**config.mk**
```make
export PLATFORM = asap7
export DESIGN_NAME = player_motion_ctrl
export DESIGN_NICKNAME = d
export VERILOG_FILES = /design/src/rtl/player_motion_ctrl.sv
export SDC_FILE = /design/constraint.sdc
export NUM_CORES = 1
export LEC_CHECK = 0
export BUFFER_PORTS_ARGS = -buffer_cell BUFx2_ASAP7_75t_R
export CAP_MARGIN = 15
export CELL_PAD_IN_SITES_DETAIL_PLACEMENT = 1
export CELL_PAD_IN_SITES_GLOBAL_PLACEMENT = 2
export CORE_AREA = 1 1 14.3 14.5
export CORNER = TC
export DETAILED_ROUTE_END_ITERATION = 10
export DIE_AREA = 0 0 15.3 15.5
export GPL_TIMING_DRIVEN = 0
export PLACE_DENSITY = 0.88
export SYNTH_ARGS = -nofsm -noshare
export SYNTH_HDL_FRONTEND = slang
export SYNTH_SLANG_ARGS = --single-unit
```
**constraint.sdc**
```tcl
# times in ps, capacitances in fF
create_clock -name clk -period 1500 [get_ports clk]
set_input_delay 150 -clock clk [delete_from_list [all_inputs] [get_ports clk]]
set_output_delay 150 -clock clk [all_outputs]
set_load 3 [all_outputs]
```
**src/rtl/player_motion_ctrl.sv**
```systemverilog
// Per-frame player pose sequencer: rotate or move one step per frame_tick, with trig LUT handshake.
// Optional PLAYER_CLAMP_EN: clamp position to [MIN,MAX] per axis instead of wrapping modulo 1024.
module player_motion_ctrl #(
  parameter int unsigned X0          = 160,
  parameter int unsigned Y0          = 120,
  parameter int unsigned ANG0        = 0,
  parameter int unsigned ROT_STEP    = 1,
  parameter int unsigned SPEED_SHIFT = 2,
  parameter int unsigned XMIN        = 0,
  parameter int unsigned XMAX        = 639,
  parameter int unsigned YMIN        = 0,
  parameter int unsigned YMAX        = 479
) (
  input  logic       clk,
  input  logic       reset,
  input  logic       frame_tick,
  input  logic [7:0] keycode,
  output logic       trig_req,
  input  logic       trig_gnt,
  output logic [9:0] trig_ang,
  input  logic [9:0] trig_cos,
  input  logic [9:0] trig_sin,
  output logic [9:0] playerx,
  output logic [9:0] playery,
  output logic [9:0] playerang,
  output logic       busy,
  output logic       update_done,
  output logic       overrun
);

  typedef enum logic [2:0] {IDLE, ROT, REQ, WAIT, MOVE, DONE} state_t;

  localparam logic [7:0] KEY_A = 8'h04;
  localparam logic [7:0] KEY_D = 8'h07;
  localparam logic [7:0] KEY_W = 8'h1A;
  localparam logic [7:0] KEY_S = 8'h16;
  localparam logic [9:0] ROT_W = 10'(ROT_STEP);

  state_t      state;
  logic [7:0]  key_q;
  logic [9:0]  cos_q, sin_q;
  logic [9:0]  rot_ang;
  logic [9:0]  next_x, next_y;
  logic signed [9:0] dx, dy;
  logic        fwd;

  assign trig_ang = playerang;
  assign fwd      = (key_q == KEY_W);
  assign dx       = $signed(cos_q) >>> SPEED_SHIFT;
  assign dy       = $signed(sin_q) >>> SPEED_SHIFT;

  // Angle stays below 360 and ROT_STEP <= 359, so 10-bit intermediates never overflow.
  always_comb begin
    rot_ang = playerang;
    if (key_q == KEY_A)
      rot_ang = (playerang < ROT_W) ? playerang + 10'd360 - ROT_W : playerang - ROT_W;
    else
      rot_ang = (playerang + ROT_W > 10'd359) ? playerang + ROT_W - 10'd360 : playerang + ROT_W;
  end

`ifdef PLAYER_CLAMP_EN
  function automatic logic [9:0] bound(input logic [11:0] s, input int unsigned lo, input int unsigned hi);
    if ($signed(s) < $signed(12'(lo)))      return 10'(lo);
    else if ($signed(s) > $signed(12'(hi))) return 10'(hi);
    else                                    return s[9:0];
  endfunction

  logic [11:0] sum_x, sum_y;

  always_comb begin
    sum_x = '0;
    sum_y = '0;
    if (fwd) begin
      sum_x = {2'b00, playerx} + {{2{dx[9]}}, dx};
      sum_y = {2'b00, playery} + {{2{dy[9]}}, dy};
    end else begin
      sum_x = {2'b00, playerx} - {{2{dx[9]}}, dx};
      sum_y = {2'b00, playery} - {{2{dy[9]}}, dy};
    end
    next_x = bound(sum_x, XMIN, XMAX);
    next_y = bound(sum_y, YMIN, YMAX);
  end
`else
  // Low 10 bits of the 12-bit signed sum equal a plain modulo-1024 add/subtract.
  always_comb begin
    next_x = '0;
    next_y = '0;
    if (fwd) begin
      next_x = playerx + dx;
      next_y = playery + dy;
    end else begin
      next_x = playerx - dx;
      next_y = playery - dy;
    end
  end
`endif

  always_ff @(posedge clk) begin
    if (reset) begin
      state       <= IDLE;
      key_q       <= '0;
      cos_q       <= '0;
      sin_q       <= '0;
      playerx     <= 10'(X0);
      playery     <= 10'(Y0);
      playerang   <= 10'(ANG0);
      trig_req    <= 1'b0;
      busy        <= 1'b0;
      update_done <= 1'b0;
      overrun     <= 1'b0;
    end else begin
      update_done <= 1'b0;
      if (frame_tick && state != IDLE)
        overrun <= 1'b1;
      unique case (state)
        IDLE: begin
          if (frame_tick) begin
            key_q <= keycode;
            busy  <= 1'b1;
            case (keycode)
              KEY_A, KEY_D: state <= ROT;
              KEY_W, KEY_S: begin
                state    <= REQ;
                trig_req <= 1'b1;
              end
              default: begin
                state       <= DONE;
                update_done <= 1'b1;
              end
            endcase
          end
        end
        ROT: begin
          playerang   <= rot_ang;
          state       <= DONE;
          update_done <= 1'b1;
        end
        REQ: begin
          if (trig_gnt) begin
            trig_req <= 1'b0;
            state    <= WAIT;
          end
        end
        WAIT: begin
          cos_q <= trig_cos;
          sin_q <= trig_sin;
          state <= MOVE;
        end
        MOVE: begin
          playerx     <= next_x;
          playery     <= next_y;
          state       <= DONE;
          update_done <= 1'b1;
        end
        DONE: begin
          state <= IDLE;
          busy  <= 1'b0;
        end
        default: state <= IDLE;
      endcase
    end
  end

endmodule
```
**asap7_excerpts/config.mk**
```make
# Excerpt of asap7/config.mk
# A value set with ?= is a default, which the design's own settings replace.
export DONT_USE_CELLS          = *x1p*_ASAP7* *xp*_ASAP7*
export DONT_USE_CELLS          += SDF* ICG*
export IO_PLACER_H             ?= M4
export IO_PLACER_V             ?= M5
export PLACE_DENSITY ?= 0.60
export MIN_ROUTING_LAYER       ?= M2
export MIN_CLK_ROUTING_LAYER   ?= M4
export MAX_ROUTING_LAYER       ?= M7
```
**asap7_excerpts/tech.lef**
```lef
# Excerpt of asap7/lef/asap7_tech_1x_201209.lef
LAYER M2
  TYPE ROUTING ;
  DIRECTION HORIZONTAL ;
  WIDTH 0.018 ;
  PITCH 0.045 0.036 ;
END M2
LAYER M3
  TYPE ROUTING ;
  DIRECTION VERTICAL ;
  PITCH 0.036 ;
  WIDTH 0.018 ;
END M3
LAYER M4
  TYPE ROUTING ;
  DIRECTION HORIZONTAL ;
  PITCH 0.048 ;
  WIDTH 0.024 ;
END M4
LAYER M5
  TYPE ROUTING ;
  DIRECTION VERTICAL ;
  PITCH 0.048 ;
  WIDTH 0.024 ;
END M5
LAYER M6
  TYPE ROUTING ;
  DIRECTION HORIZONTAL ;
  PITCH 0.064 ;
  WIDTH 0.032 ;
END M6
LAYER M7
  TYPE ROUTING ;
  DIRECTION VERTICAL ;
  PITCH 0.064 ;
  WIDTH 0.032 ;
  TYPE ROUTING ;
  DIRECTION VERTICAL ;
END M7
# Excerpt of asap7/lef/asap7sc7p5t_28_R_1x_220121a.lef
SITE asap7sc7p5t
  CLASS CORE ;
  SIZE 0.054 BY 0.270 ;
END asap7sc7p5t
```
**asap7_excerpts/setRC.tcl**
```tcl
# Excerpt of asap7/setRC.tcl
# kohm/um and fF/um, for estimates until the routed wires are extracted.
set_layer_rc -layer M2 -resistance 4.62311E-02 -capacitance 1.84542E-01
set_layer_rc -layer M3 -resistance 3.63251E-02 -capacitance 1.53955E-01
set_layer_rc -layer M4 -resistance 2.03083E-02 -capacitance 1.89434E-01
set_layer_rc -layer M5 -resistance 1.93005E-02 -capacitance 1.71593E-01
set_layer_rc -layer M6 -resistance 1.18619E-02 -capacitance 1.76146E-01
set_layer_rc -layer M7 -resistance 1.25311E-02 -capacitance 1.47030E-01
set_wire_rc -signal -resistance 3.23151E-02 -capacitance 1.73323E-01
set_wire_rc -clock -resistance 5.13971E-02 -capacitance 1.44549E-01
```
**asap7_excerpts/cells.lib**
```liberty
/* Excerpt of the cell library that the flow read, with its values unchanged. Cells: for some kinds
   of gate, the type with the most instances after synthesis of run 1. It also covers part of the
   worst setup path after layout of run 1. Some of that path's arcs have their delay table, with
   only the index points near the path's slews and loads. Of an arc's conditions, only those that
   set its delay on the path are kept. All files have the units and conditions of the first. Other
   cells, attributes and tables are omitted. */
/* asap7/lib/NLDM/asap7sc7p5t_AO_RVT_TT_nldm_211120.lib.gz */
library (asap7sc7p5t_AO_RVT_TT_nldm_211120) {
  delay_model : table_lookup;
  capacitive_load_unit (1,ff);
  leakage_power_unit : "1pW";
  time_unit : "1ps";
  voltage_unit : "1V";
  nom_temperature : 25;
  nom_voltage : 0.7;
  operating_conditions (PVT_0P7V_25C) {
    process : 1;
    temperature : 25;
    voltage : 0.7;
  }
  lu_table_template (delay_template_7x7_x1) {
    variable_1 : input_net_transition;
    variable_2 : total_output_net_capacitance;
  }
  cell (AO21x1_ASAP7_75t_R) {
    area : 0.08748;
    pin (Y) {
      direction : output;
      function : "(A1 * A2) + (B)";
      max_capacitance : 46.08;
      timing () {
        related_pin : "A2";
        timing_sense : positive_unate;
        timing_type : combinational;
        cell_rise (delay_template_7x7_x1) {
          index_1 ("10, 20");
          index_2 ("0.72, 1.44");
          values ( \
            "18.3292, 21.6238", \
            "21.2231, 24.5057" \
          );
        }
      }
    }
    pin (A1) {
      direction : input;
      capacitance : 0.556025;
    }
    pin (A2) {
      direction : input;
      capacitance : 0.57002;
    }
    pin (B) {
      direction : input;
      capacitance : 0.570737;
    }
  }
}
/* asap7/lib/NLDM/asap7sc7p5t_INVBUF_RVT_TT_nldm_220122.lib.gz */
library (asap7sc7p5t_INVBUF_RVT_TT_nldm_211120) {
  lu_table_template (delay_template_7x7_x1) {
    variable_1 : input_net_transition;
    variable_2 : total_output_net_capacitance;
  }
  cell (BUFx12f_ASAP7_75t_R) {
    area : 0.26244;
    pin (Y) {
      direction : output;
      function : "A";
      max_capacitance : 368.64;
      timing () {
        related_pin : "A";
        timing_sense : positive_unate;
        timing_type : combinational;
        cell_rise (delay_template_7x7_x1) {
          index_1 ("5, 10, 20");
          index_2 ("5.76, 11.52, 23.04");
          values ( \
            "15.1862, 17.7752, 22.2719", \
            "16.961, 19.547, 24.0485", \
            "20.194, 22.7676, 27.2723" \
          );
        }
      }
    }
    pin (A) {
      direction : input;
      capacitance : 2.34288;
    }
  }
  cell (BUFx2_ASAP7_75t_R) {
    area : 0.0729;
    leakage_power () {
      value : 136.426;
    }
    pin (Y) {
      direction : output;
      function : "A";
      max_capacitance : 92.16;
    }
    pin (A) {
      direction : input;
      capacitance : 0.534279;
    }
  }
  cell (INVx1_ASAP7_75t_R) {
    area : 0.04374;
    leakage_power () {
      value : 51.1588;
    }
    pin (Y) {
      direction : output;
      function : "!A";
      max_capacitance : 46.08;
    }
    pin (A) {
      direction : input;
      capacitance : 0.619928;
    }
  }
}
/* asap7/lib/NLDM/asap7sc7p5t_SEQ_RVT_TT_nldm_220123.lib */
library (asap7sc7p5t_SEQ_RVT_TT_nldm_220123) {
  lu_table_template (delay_template_7x7) {
    variable_1 : input_net_transition;
    variable_2 : total_output_net_capacitance;
  }
  cell (DFFHQNx1_ASAP7_75t_R) {
    area : 0.2916;
    leakage_power () {
      value : 229.737;
    }
    pin (QN) {
      direction : output;
      function : "IQN";
      max_capacitance : 46.08;
      timing () {
        related_pin : "CLK";
        timing_sense : non_unate;
        timing_type : rising_edge;
        cell_rise (delay_template_7x7) {
          index_1 ("20, 40");
          index_2 ("1.44, 2.88");
          values ( \
            "56.7494, 64.6866", \
            "62.1524, 70.0953" \
          );
        }
      }
    }
    pin (CLK) {
      direction : input;
      capacitance : 0.474736;
    }
    pin (D) {
      direction : input;
      capacitance : 0.558822;
    }
    ff (IQN,IQNN) {
      clocked_on : "CLK";
      next_state : "!D";
    }
  }
}
/* asap7/lib/NLDM/asap7sc7p5t_SIMPLE_RVT_TT_nldm_211120.lib.gz */
library (asap7sc7p5t_SIMPLE_RVT_TT_nldm_211120) {
  lu_table_template (delay_template_7x7_x1) {
    variable_1 : input_net_transition;
    variable_2 : total_output_net_capacitance;
  }
  cell (AND3x1_ASAP7_75t_R) {
    area : 0.08748;
    pin (Y) {
      direction : output;
      function : "(A * B * C)";
      max_capacitance : 46.08;
      timing () {
        related_pin : "C";
        timing_sense : positive_unate;
        timing_type : combinational;
        cell_rise (delay_template_7x7_x1) {
          index_1 ("10, 20, 40");
          index_2 ("0.72, 1.44");
          values ( \
            "24.2844, 28.0267", \
            "26.0358, 29.7683", \
            "28.9377, 32.7618" \
          );
        }
      }
    }
    pin (A) {
      direction : input;
      capacitance : 0.589755;
    }
    pin (B) {
      direction : input;
      capacitance : 0.553015;
    }
    pin (C) {
      direction : input;
      capacitance : 0.55229;
    }
  }
  cell (MAJx2_ASAP7_75t_R) {
    area : 0.13122;
    pin (Y) {
      direction : output;
      function : "(A * B) + (A * C) + (B * C)";
      max_capacitance : 92.16;
      timing () {
        related_pin : "B";
        timing_sense : positive_unate;
        timing_type : combinational;
        when : "(!A * C)";
        cell_rise (delay_template_7x7_x1) {
          index_1 ("80, 160");
          index_2 ("1.44, 2.88");
          values ( \
            "42.9026, 46.7365", \
            "54.1386, 58.1311" \
          );
        }
      }
    }
    pin (A) {
      direction : input;
      capacitance : 0.597618;
    }
    pin (B) {
      direction : input;
      capacitance : 1.12771;
    }
    pin (C) {
      direction : input;
      capacitance : 0.95901;
    }
  }
  cell (NOR2x1_ASAP7_75t_R) {
    area : 0.08748;
    pin (Y) {
      direction : output;
      function : "(!A * !B)";
      max_capacitance : 46.08;
      timing () {
        related_pin : "B";
        timing_sense : negative_unate;
        timing_type : combinational;
        cell_fall (delay_template_7x7_x1) {
          index_1 ("20, 40");
          index_2 ("0.72, 1.44, 2.88");
          values ( \
            "11.6821, 14.8341, 19.867", \
            "15.2783, 19.5744, 26.2043" \
          );
        }
      }
    }
    pin (A) {
      direction : input;
      capacitance : 1.00136;
    }
    pin (B) {
      direction : input;
      capacitance : 1.01718;
    }
  }
  cell (XNOR2x2_ASAP7_75t_R) {
    area : 0.16038;
    pin (Y) {
      direction : output;
      function : "(A * B) + (!A * !B)";
      max_capacitance : 92.16;
      timing () {
        related_pin : "B";
        timing_sense : positive_unate;
        timing_type : combinational;
        when : "A";
        cell_fall (delay_template_7x7_x1) {
          index_1 ("10, 20");
          index_2 ("1.44, 2.88");
          values ( \
            "27.3931, 31.0147", \
            "29.8218, 33.4497" \
          );
        }
      }
    }
    pin (A) {
      direction : input;
      capacitance : 0.972655;
    }
    pin (B) {
      direction : input;
      capacitance : 0.940348;
    }
  }
}
```
After elaboration in Yosys (flattened, before gate mapping). Cells that the tools add are included.

Reduce and logical (&&, ||, !) cells: 13. Equal/unequal tests: 14. $lt $le $gt $ge: 2. $add $sub $neg: 9. Muxes and demuxes: 18.

Operators with widths (number): $mux 10 (5); $eq 8x3->1 const B (3); $eq 8x5->1 const B (3); $add 10x10->10 (2); $sub 10x1->10 const B (2); $sub 10x10->10 (2); $pmux 3 s4 (1); $add 10x1->10 const B (1); $add 10x9->10 const B (1); $gt 10x9->1 const B (1); $lt 10x1->1 const B (1); $sub 10x9->10 const B (1); $eq 3x2->1 const B (2); $eq 3x3->1 const B (2); $mux 1 (6); $mux 3 (2); $pmux 1 s2 (3); $pmux 3 s2 (1); $reduce_and 2->1 (3); $reduce_or 2->1 (3); $ne 2x2->1 const B (2); $reduce_and 4->1 (1); $reduce_bool 2->1 (2); $reduce_or 4->1 (1); other kinds (5) (5).

Input bits: 32. Register bits: 65. Output and inout bits: 44.

Longest topological paths before layout. Gate-level depths: netlist of run 1.

Depth after elaboration: 5. Gate-level depth with buffers: 19.

Least setup slack after synthesis of run 1. Ideal clock, no wire load.

Path type: reg2reg. Start point: reg key_q[7]. End point: reg playerx[8]. Stages on the path, launching flop included: 19. Slack: 950.9 ps. Data arrival time: 531.7 ps. Buffers on the path: 3. Cell sequence: DFFHQNx1 -> AND4x1 -> AND4x1 -> BUFx6f -> BUFx12f -> BUFx6f -> NOR2x1 -> XNOR2x2 -> FAx1 -> MAJx2 -> AO21x1 -> AND3x1 -> OAI21x1 -> AO21x1 -> AO221x1 -> AND3x1 -> OA21x2 -> XNOR2x2 -> AND2x2.

Word-level cells in the longest chain between the ends: 2.

Ends and longest elaborated chain: from (decl) (line 40) `logic [7:0] key_q;`; from (signal assigned) (line 118) `key_q <= keycode;`; $eq 8x5->1 (line 48) `assign fwd = (key_q == KEY_W);`; $mux 10 (line 88) `if (fwd) begin`; to (signal assigned) (line 104) `playerx <= 10'(X0);`; to (signal assigned) (line 150) `playerx <= next_x;`; to (decl) (line 23) `output logic [9:0] playerx,`.

No other way between the ends. A chain may end at the register's enable or synchronous reset.

Worst setup path in the final report of run 1.
Start point: reg key_q[0]. End point: reg playerx[8].

Same word-level chain as after synthesis.

The excerpt's cells in the synthesized netlist of run 1.
Cells by type: DFFHQNx1 (number 61, area of all instances 17.788 µm²); INVx1 (number 55, area of all instances 2.406 µm²); BUFx2 (number 48, area of all instances 3.499 µm²); AND3x1 (number 39, area of all instances 3.412 µm²); AO21x1 (number 37, area of all instances 3.237 µm²); XNOR2x2 (number 29, area of all instances 4.651 µm²); NOR2x1 (number 19, area of all instances 1.662 µm²); MAJx2 (number 5, area of all instances 0.656 µm²); BUFx12f (number 1, area of all instances 0.262 µm²); types not in the excerpt (30) (number 291, area of all instances 31.872 µm²); all cells (number 585, area of all instances 69.445 µm²).

Worst setup path after layout of run 1, arc by arc. With extracted wires. A load is pins plus wire; the timer also models wire resistance, so a delay can differ from the table's value at that load.

Path type: reg2reg. Launch clock arrival: 61.9 ps.

Arc by arc: DFFHQNx1 (timing arc CLK -> QN, transitions rise -> rise, input wire delay 0.0 ps, input transition 20.2 ps, fanout 2, load capacitance 1.99 fF, arc delay 59.8 ps, arrival at the output 121.7 ps); AND4x1 (timing arc A -> Y, transitions rise -> rise, input wire delay 0.2 ps, input transition 29.9 ps, fanout 3, load capacitance 3.04 fF, arc delay 44.3 ps, arrival at the output 166.1 ps); AND4x1 (timing arc C -> Y, transitions rise -> rise, input wire delay 0.6 ps, input transition 35.3 ps, fanout 1, load capacitance 1.98 fF, arc delay 41.2 ps, arrival at the output 208.0 ps); BUFx6f (timing arc A -> Y, transitions rise -> rise, input wire delay 0.3 ps, input transition 26.2 ps, fanout 8, load capacitance 8.91 fF, arc delay 25.3 ps, arrival at the output 233.6 ps); BUFx12f (timing arc A -> Y, transitions rise -> rise, input wire delay 1.6 ps, input transition 19.4 ps, fanout 10, load capacitance 10.54 fF, arc delay 21.7 ps, arrival at the output 257.0 ps); BUFx6f (timing arc A -> Y, transitions rise -> rise, input wire delay 0.4 ps, input transition 14.1 ps, fanout 10, load capacitance 11.15 fF, arc delay 23.8 ps, arrival at the output 281.1 ps); NOR2x1 (timing arc B -> Y, transitions rise -> fall, input wire delay 0.9 ps, input transition 21.6 ps, fanout 1, load capacitance 1.00 fF, arc delay 13.2 ps, arrival at the output 295.2 ps); XNOR2x2 (timing arc B -> Y, transitions fall -> fall, input wire delay 0.1 ps, input transition 19.7 ps, fanout 1, load capacitance 2.03 fF, arc delay 31.2 ps, arrival at the output 326.5 ps); FAx1 (timing arc B -> CON, transitions fall -> rise, input wire delay 0.1 ps, input transition 14.3 ps, fanout 7, load capacitance 5.64 fF, arc delay 62.0 ps, arrival at the output 388.6 ps); MAJx2 (timing arc B -> Y, transitions rise -> rise, input wire delay 0.6 ps, input transition 117.7 ps, fanout 1, load capacitance 0.82 fF, arc delay 46.5 ps, arrival at the output 435.7 ps); AO21x1 (timing arc A2 -> Y, transitions rise -> rise, input wire delay 0.1 ps, input transition 12.5 ps, fanout 1, load capacitance 0.63 fF, arc delay 18.6 ps, arrival at the output 454.4 ps); AND3x1 (timing arc C -> Y, transitions rise -> rise, input wire delay 0.0 ps, input transition 10.5 ps, fanout 1, load capacitance 1.13 fF, arc delay 26.5 ps, arrival at the output 480.9 ps); OAI21x1 (timing arc A2 -> Y, transitions rise -> fall, input wire delay 0.1 ps, input transition 16.6 ps, fanout 2, load capacitance 1.63 fF, arc delay 13.3 ps, arrival at the output 494.3 ps); AO21x1 (timing arc B -> Y, transitions fall -> fall, input wire delay 0.1 ps, input transition 17.0 ps, fanout 2, load capacitance 1.31 fF, arc delay 26.3 ps, arrival at the output 520.7 ps); AO221x1 (timing arc A1 -> Y, transitions fall -> fall, input wire delay 0.1 ps, input transition 14.2 ps, fanout 2, load capacitance 2.15 fF, arc delay 37.2 ps, arrival at the output 558.1 ps); AND3x1 (timing arc A -> Y, transitions fall -> fall, input wire delay 0.2 ps, input transition 22.4 ps, fanout 1, load capacitance 0.61 fF, arc delay 19.1 ps, arrival at the output 577.4 ps); OA21x2 (timing arc A1 -> Y, transitions fall -> fall, input wire delay 0.0 ps, input transition 7.9 ps, fanout 1, load capacitance 0.97 fF, arc delay 23.4 ps, arrival at the output 600.8 ps); XNOR2x2 (timing arc B -> Y, transitions fall -> rise, input wire delay 0.1 ps, input transition 9.6 ps, fanout 1, load capacitance 0.62 fF, arc delay 27.7 ps, arrival at the output 628.7 ps); AND2x2 (timing arc B -> Y, transitions rise -> rise, input wire delay 0.1 ps, input transition 9.6 ps, fanout 1, load capacitance 0.67 fF, arc delay 19.0 ps, arrival at the output 647.7 ps).

Data arrival time: 647.7 ps. Data required time: 1551.6 ps. Slack: 903.9 ps.

==> results.txt, run 1 <==
- Outcome: complete, no violations
- Avg Vias per Cell: 7.14
- Area growth from synthesis to layout: 14.0%
- In this run the tightest slew margin relative to its limit is 63.2%.
* Number of buffers between clock root and the deepest sink: 2
- The worst hold path belongs to the class reg -> reg.
- Die X-Extent: 15.3 µm
- The routed layout has 5487 vias.
- Of the available clock period, the critical path in the final layout requires 39.7%.
- Initial core utilization: 39.7%
* Post-synth net total: 619
- In this run the number of H-tree levels came out at 3.
- The worst hold path begins at overrun.
* Count of hold-fix buffers inserted at cts: 0
- Remaining antenna violation count: 0
- At the worst endpoint, the required time is 1552 ps.
* CTS tree: done
- Reg-to-reg endpoint: playerx[8]
* Initial DRT Pass Iterations: 3
* Number of fill cells in the layout: 1228
- I/O pin count: 76
* DIE AREA: 237 µm²
* Maximum number of pins on one net before global-route repair: 11
- The signal on the critical path passes through AND4x1, AND4x1, BUFx6f, BUFx12f, BUFx6f, NOR2x1, XNOR2x2, FAx1, MAJx2, AO21x1, AND3x1, OAI21x1, AO21x1, AO221x1, AND3x1, OA21x2, XNOR2x2, AND2x2.
- Clock skew on the completed layout was measured at 3.82 ps.
- Reg-to-Reg Start: key_q[0]
- Critical Path Fanout Max: 10
- Delay of the slowest cell on the worst path: 62 ps
* DRT Wirelength: 1.59 mm
- Static timing analysis puts the maximum clock frequency at 1680 MHz.
- Counting instances, the worst hold path has a depth of 2.
- Cell at the slowest stage of the critical path: FAx1_ASAP7_75t_R
- For this run, the share of the core covered by cells in the final layout is 45.2%.
- The critical path in this run is classified as reg -> reg.
- The worst setup path is launched from a flip-flop.
- Synthesis-stage register bit count: 61
- Gates resized during post-CTS repair numbered 0.
* Total count of max-transition violations in the final report: 0
* Routed WL per cell: 2.08 µm
- VDD sags by at most 0.000944 V.
- Registers take 17.8 µm².
- Source-to-sink clock delay at the later pin of the worst-skew pair: 62 ps
- The tool flagged a number of max-cap violations equal to 0.
* Most frequent cells in the layout: BUFx2_ASAP7_75t_R, DFFHQNx1_ASAP7_75t_R, INVx1_ASAP7_75t_R
* Pwr/cell area: 4480 mW/mm²
- Number of cells traversed by the worst register-to-register path: 18
- The clock net in this run drives a total of 61 sinks.
* Half-perimeter wire length after detailed placement: 1.24 mm
- The detailed router finished its first iteration with 75 violations.
- Pin slew with the least headroom to its limit: 118 ps
- A synthesized cell averages 0.119 µm².
* Area taken by multi-input logic gates: 45.1 µm²
* Via count of the first global-routing pass: 5344
- For this run, the number of Yosys warnings is 1.
* Cell at the root of the clock tree: BUFx4_ASAP7_75t_R
* Fraction of final layout cells sized beyond drive strength 1: 42.8%
- Die Y: 15.5 µm
- Worst Hold Path EP: overrun
- For this design the static power due to leakage is 80.5 nW.
* Buffers inserted during post-CTS setup optimization: 0
* Crit end category: flip-flop
- The number of different library cells used by synthesis comes to 39.
* Clock transition at the registers of the reported paths: 20 ps
- Sequential fraction of the synthesis area: 25.6%
* Post-route DRC: 0
* Final Hold Violating Endpoints: 0
- Setup violations remaining at the end of the flow were counted as 0.
- Buffers on Ports: 71
* Final-stage net count: 701
* Most common library cell in the layout ignoring fill and taps: BUFx2_ASAP7_75t_R
* Worst hold slack: 67.2 ps
* First-pass GRT wire length: 2.56 mm
- The floorplan step defined a core boundary enclosing 175 µm².
* Overall track demand over capacity in global routing: 8.36%
- GRT overflow: 0
* Total negative slack: 0 ps
- Unrepaired setup endpoints after global routing: false
* Final critical path time including I/O delays and setup: 596 ps
- Endpoint arrival time on the critical path: 648 ps
* Reg-to-reg setup timing slack: 904 ps
- Synthesis handed over a netlist of 585 instances.
- Netlist area before placement: 69.4 µm²
- The repair_antennas step left the layout with diodes totalling 0.
- CTS Buf Count: 9
- Row cnt: 49
* Final GP Congestion: 0.540
-- final cells by class --
cell class                 count  area share [%]
buffer                        52            5.23
clock buffer                  14            2.12
inverter                      55            3.04
multi-input combinational    417            57.0
sequential                    61            22.5
tap                           98            3.61
timing repair buffer          71            6.54
-- how the worst max path moves through the flow --
stage | start | end | slack (ps)
CTS | key_q[6] | playerx[8] | 905
detailed placement | key_q[6] | playerx[8] | 905
global placement | key_q[7] | playerx[8] | 911
finish | key_q[0] | playerx[8] | 904
global route | key_q[6] | playerx[8] | 886
floorplan | key_q[7] | playerx[8] | 951
-- Yosys cell counts --
master / count / area [µm²]
OA211x2_ASAP7_75t_R: 34 / 3.97
AO22x1_ASAP7_75t_R: 4 / 0.525
AO32x1_ASAP7_75t_R: 5 / 0.583
NOR2x1_ASAP7_75t_R: 19 / 1.66
AO21x1_ASAP7_75t_R: 37 / 3.24
AOI22x1_ASAP7_75t_R: 5 / 0.729
NAND3x1_ASAP7_75t_R: 1 / 0.160
OR3x1_ASAP7_75t_R: 37 / 3.24
OA222x2_ASAP7_75t_R: 1 / 0.175
AND3x1_ASAP7_75t_R: 39 / 3.41
BUFx12f_ASAP7_75t_R: 1 / 0.262
OR5x1_ASAP7_75t_R: 1 / 0.117
XNOR2x1_ASAP7_75t_R: 3 / 0.525
NAND2x1_ASAP7_75t_R: 45 / 3.94
AOI211x1_ASAP7_75t_R: 2 / 0.350
OR4x1_ASAP7_75t_R: 11 / 1.12
OA22x2_ASAP7_75t_R: 1 / 0.146
OA21x2_ASAP7_75t_R: 30 / 3.06
BUFx6f_ASAP7_75t_R: 2 / 0.292
AO211x2_ASAP7_75t_R: 2 / 0.467
NOR3x1_ASAP7_75t_R: 3 / 0.481
BUFx3_ASAP7_75t_R: 1 / 0.0875
AO221x1_ASAP7_75t_R: 6 / 0.875
AOI21x1_ASAP7_75t_R: 12 / 1.40
AND2x2_ASAP7_75t_R: 30 / 2.62
XOR2x2_ASAP7_75t_R: 8 / 1.28
DFFHQNx1_ASAP7_75t_R: 61 / 17.8
XNOR2x2_ASAP7_75t_R: 29 / 4.65
FAx1_ASAP7_75t_R: 2 / 0.408
AND4x1_ASAP7_75t_R: 8 / 0.816
OR2x2_ASAP7_75t_R: 7 / 0.612
AND5x1_ASAP7_75t_R: 1 / 0.117
AND5x2_ASAP7_75t_R: 1 / 0.292
OA31x2_ASAP7_75t_R: 1 / 0.219
OAI21x1_ASAP7_75t_R: 26 / 3.03
BUFx2_ASAP7_75t_R: 48 / 3.50
AO31x2_ASAP7_75t_R: 1 / 0.233
INVx1_ASAP7_75t_R: 55 / 2.41
MAJx2_ASAP7_75t_R: 5 / 0.656
-- registers in the layout, indices dropped and copies added, names as in the netlist --
name	flops
busy	1
cos_q	8
key_q	8
overrun	1
playerang	10
playerx	10
playery	10
sin_q	8
state	3
trig_req	1
update_done	1
-- through the flow --
stage               power [mW]  worst slack (ps)  std cells  instance area (µm²)
CTS                      0.356               905        768                 79.2
global placement         0.315               911        754                 77.5
detailed placement       0.319               905        754                 77.5
floorplan                0.288               951        585                 69.4
global route             0.369               886        768                 79.2
finish                   0.355               904        768                 79.2
-- kinds of logic (layout without fill, tap and decap cells) --
logic type / Yosys count / count (layout) / synth area share (%)
buf+inv: 107 / 192 / 9.43
simple gates: 203 / 203 / 26.8
fa+ha+maj: 7 / 7 / 1.53
flops: 61 / 61 / 25.6
compound gates: 167 / 167 / 27.4
xor+xnor: 40 / 40 / 9.30
-- worst max-delay path, delay by kind of cell, from the launching register on --
family / cells / cell delay (ps)
adder cells (fa/ha/maj): 2 / 108
AND/OR/NAND/NOR: 6 / 163
buffers and inverters: 3 / 71
AO/OA/AOI/OAI: 5 / 119
XOR/XNOR: 2 / 59
flip-flops: 1 / 60
-- power by group --
group	switching (mW)	total (mW)	internal [mW]
Combinational	0.119	0.237	0.118
Clock	0.0178	0.0381	0.0204
Sequential	0.00930	0.0794	0.0701
-- metal layers --
layer	vias to the layer above	wire (µm)	track usage (%)
M1	2177	-	-
M2	3045	648	18.3
M3	212	802	17.7
M4	53	94	2.01
M5	0	48	2.46
M6	0	0	0
M7	-	0	0
No activity file was read; power rests on OpenSTA's default activity.
==> inputs of run 2 (changes only) <==
--- a/config.mk
+++ b/config.mk
@@ -9,12 +9,12 @@
 export CAP_MARGIN = 15
 export CELL_PAD_IN_SITES_DETAIL_PLACEMENT = 1
 export CELL_PAD_IN_SITES_GLOBAL_PLACEMENT = 2
-export CORE_AREA = 1 1 14.3 14.5
+export CORE_AREA = 1 1 14.8 15
 export CORNER = TC
 export DETAILED_ROUTE_END_ITERATION = 10
-export DIE_AREA = 0 0 15.3 15.5
+export DIE_AREA = 0 0 15.8 16
 export GPL_TIMING_DRIVEN = 0
-export PLACE_DENSITY = 0.88
+export PLACE_DENSITY = 0.82
 export SYNTH_ARGS = -nofsm -noshare
 export SYNTH_HDL_FRONTEND = slang
 export SYNTH_SLANG_ARGS = --single-unit
==> constraint.sdc (replaced) <==
# times in ps, capacitances in fF
create_clock -name clk -period 590 [get_ports clk]
set_input_delay 59 -clock clk [delete_from_list [all_inputs] [get_ports clk]]
set_output_delay 59 -clock clk [all_outputs]
set_load 3 [all_outputs]
==> results.txt, run 2 (synthesis gave the netlist of run 1 again) <==
- Max Clk Rate: 1760 MHz
* Period Utilization, post-route: 96.2%
- Cell at the root of the clock tree: BUFx4_ASAP7_75t_R
- Critical setup path kind: reg -> reg
- The endpoint identified for the worst register-to-register timing path is playerx[8].
- Worst hold slack: 20.6 ps
- In this run the critical register-to-register path is launched from key_q[6].
- Leaving out fill and tap cells, the most frequent cell in the layout is BUFx2_ASAP7_75t_R.
- TritonCTS built the clock tree.
* Die Y: 16 µm
* Reg-to-reg setup timing slack: 22 ps
- Final Hold Violating Endpoints: 0
- Number of cells traversed by the worst register-to-register path: 19
* H-tree lvl count: 3
- I/O pin count: 76
- Area growth from synthesis to layout: 16.0%
* Count of hold-fix buffers inserted at cts: 0
- Clock tree synthesis inserted a total of 9 buffers.
- The critical path goes through AND4x2, AND4x1, BUFx6f, BUFx12f, BUFx6f, NOR2x1, XNOR2x2, FAx1, OA21x2, NOR2x1, OAI21x1, AO21x1, OAI21x1, AO21x1, AO221x1, AND3x1, OA21x2, XNOR2x2, AND2x2.
- The number of antenna diodes in the final layout is 0.
- In this run the top signal layer used is M5.
* Net Switching: 0.380 mW
- Pin slew with the least headroom to its limit: 95.7 ps
* Half-perimeter wire length after detailed placement: 1.23 mm
* Initial core utilization: 36.6%
- DRT Wirelength: 1.61 mm
- STA classifies the critical path endpoint as a flip-flop.
* Outcome: complete, no violations
- The total area inside the core boundary comes to 190 µm².
- For hold timing, the worst endpoint is state[1].
* Portion of total power attributed to combinational logic: 64.4%
* Total count of max-transition violations in the final report: 0
- Initial DRT Pass Iterations: 4
- The routed design uses 790 µm of M3 wire.
- At the end of the flow the core is filled with cells to 42.5%.
- The count of nets left with antenna violations once routing finished came out at 0.
- After detailed routing, the number of remaining DRC violations is 0.
* Share of total power in sequential cells: 21.4%
- Buffers on Ports: 71
* Clock Power Share: 14.2%
- Counting instances, the worst hold path has a depth of 3.
- For this design the static power due to leakage is 82.7 nW.
* M4 layer wire length in the routed design: 93 µm
- The internal power of the cells totals 0.561 mW.
- After detailed routing, the average wire length per cell comes to 2.06 µm.
* Cell at the slowest stage of the critical path: DFFHQNx1_ASAP7_75t_R
- Of the cells placed in the final design, the portion with a size suffix greater than 1 is 43.6%.
- Summed over all layers, the global routing overflow is 0.
* Most frequent cells in the layout: BUFx2_ASAP7_75t_R, DFFHQNx1_ASAP7_75t_R, INVx1_ASAP7_75t_R
- Of all nets on the critical path, the largest fanout is 10.
- In the routed layout, each cell is associated on average with a via count of 6.97.
- Unrepaired setup endpoints after global routing: false
- The worst hold path belongs to the class in -> reg.
- The first global-routing pass estimated 2.54 mm of wire.
- Clock transition at the registers of the reported paths: 25 ps
* Endpoints failing setup: 0
- Measured against its own limit, the worst slew margin works out to 70.1%.
- The worst setup path is launched from a flip-flop.
- The detailed router finished its first iteration with 109 violations.
- Via count of the first global-routing pass: 5225
- On the final layout, the worst clock skew is 4.02 ps.
* Switching fraction of total power: 40.4%
- In this run the horizontal extent of the chip is 15.8 µm.
- The floorplan has 51 rows.
- Entering global routing, the biggest net connects 13 pins.
* Clock sink count: 61
* Final-stage net count: 706
- Data required time at the worst endpoint: 647 ps
- In this design, the stage delay of the slowest critical-path cell is 60 ps.
- The floorplan step defined a die boundary enclosing 253 µm².
- At the worst endpoint, the arrival time is 625 ps.
- Max Cap Violations: 0
- Worst hold start: trig_gnt
- The clock passes through at most 2 buffers.
- The largest registers in the layout are playerang (10), playerx (10), playery (10).
- Final critical path time including I/O delays and setup: 568 ps
- Pwr/cell area: 11700 mW/mm²
- Clock latency on the worst-skew pair, taken at its later pin, is 65 ps.
- Overall track demand over capacity in global routing: 7.83%
- Summing over every cut layer, the via total after detailed routing is 5429.
* Peak supply drop: 0.00252 V
- Total negative slack: 0 ps
* WL M2: 680 µm
- Final GP Congestion: 0.535
## run 2: what timing repair did
action | in CTS | in global routing
setup buffers | 1 | 4
pin swaps | 1 | 5
hold endpoints to repair | 0 | 0
setup endpoints to repair | 1 | 1
gates resized for setup | 0 | 1
## run 2: power by group through the flow
stage	Combinational [mW]	Sequential, mW	Clock (mW)
after floorplan	0.529	0.204	0
after global placement	0.596	0.207	0
after detailed placement	0.603	0.208	0
after CTS	0.605	0.202	0.136
after global routing	0.638	0.204	0.140
final	0.607	0.201	0.134
## run 2: metrics by stage
step | total power, mW | cells | cell area (µm²) | worst slack [ps]
2_1_floorplan | 0.733 | 585 | 69.4 | 40.9
3_3_place_gp | 0.803 | 758 | 77.6 | -3.13
3_5_place_dp | 0.810 | 758 | 77.6 | -8.66
4_1_cts | 0.942 | 775 | 80.2 | 5.58
5_1_grt | 0.982 | 779 | 80.6 | 6.05
6_report | 0.942 | 779 | 80.6 | 22.2
## run 2: layer usage
layer / track usage [%] / up-vias
M1: - / 2190
M5: 1.97 / 0
M4: 2.56 / 50
M2: 17.7 / 2988
M6: 0 / 0
M7: 0 / -
M3: 15.7 / 201
## run 2: layout make-up
type | instances | area (µm²)
plain buffers | 52 | 4.14
clock buffers | 13 | 2.20
clock inverters | 3 | 0.321
fillers | 1268 | 109
inverters | 55 | 2.41
multi-input cells | 417 | 45.1
flip-flops and latches | 61 | 17.8
well taps | 102 | 2.97
repair buffers | 76 | 5.61
## run 2: worst max-delay path by stage
stage,from,cells after the start,to,slack (ps)
2_1_floorplan,key_q[7],18,playerx[8],41
3_3_place_gp,key_q[7],18,playerx[8],-3
3_5_place_dp,key_q[0],18,playerx[8],-9
4_1_cts,key_q[0],18,playerx[8],6
5_1_grt,key_q[6],19,playerx[8],6
6_report,key_q[6],19,playerx[8],22
## run 2: worst max-delay path: cells and delay by family (launching register included)
family / cells / cell delay, ps
buffers and inverters: 3 / 71
flip-flops: 1 / 60
adder cells (fa/ha/maj): 1 / 50
AND/OR/NAND/NOR: 6 / 140
AO/OA/AOI/OAI: 7 / 175
XOR/XNOR: 2 / 58
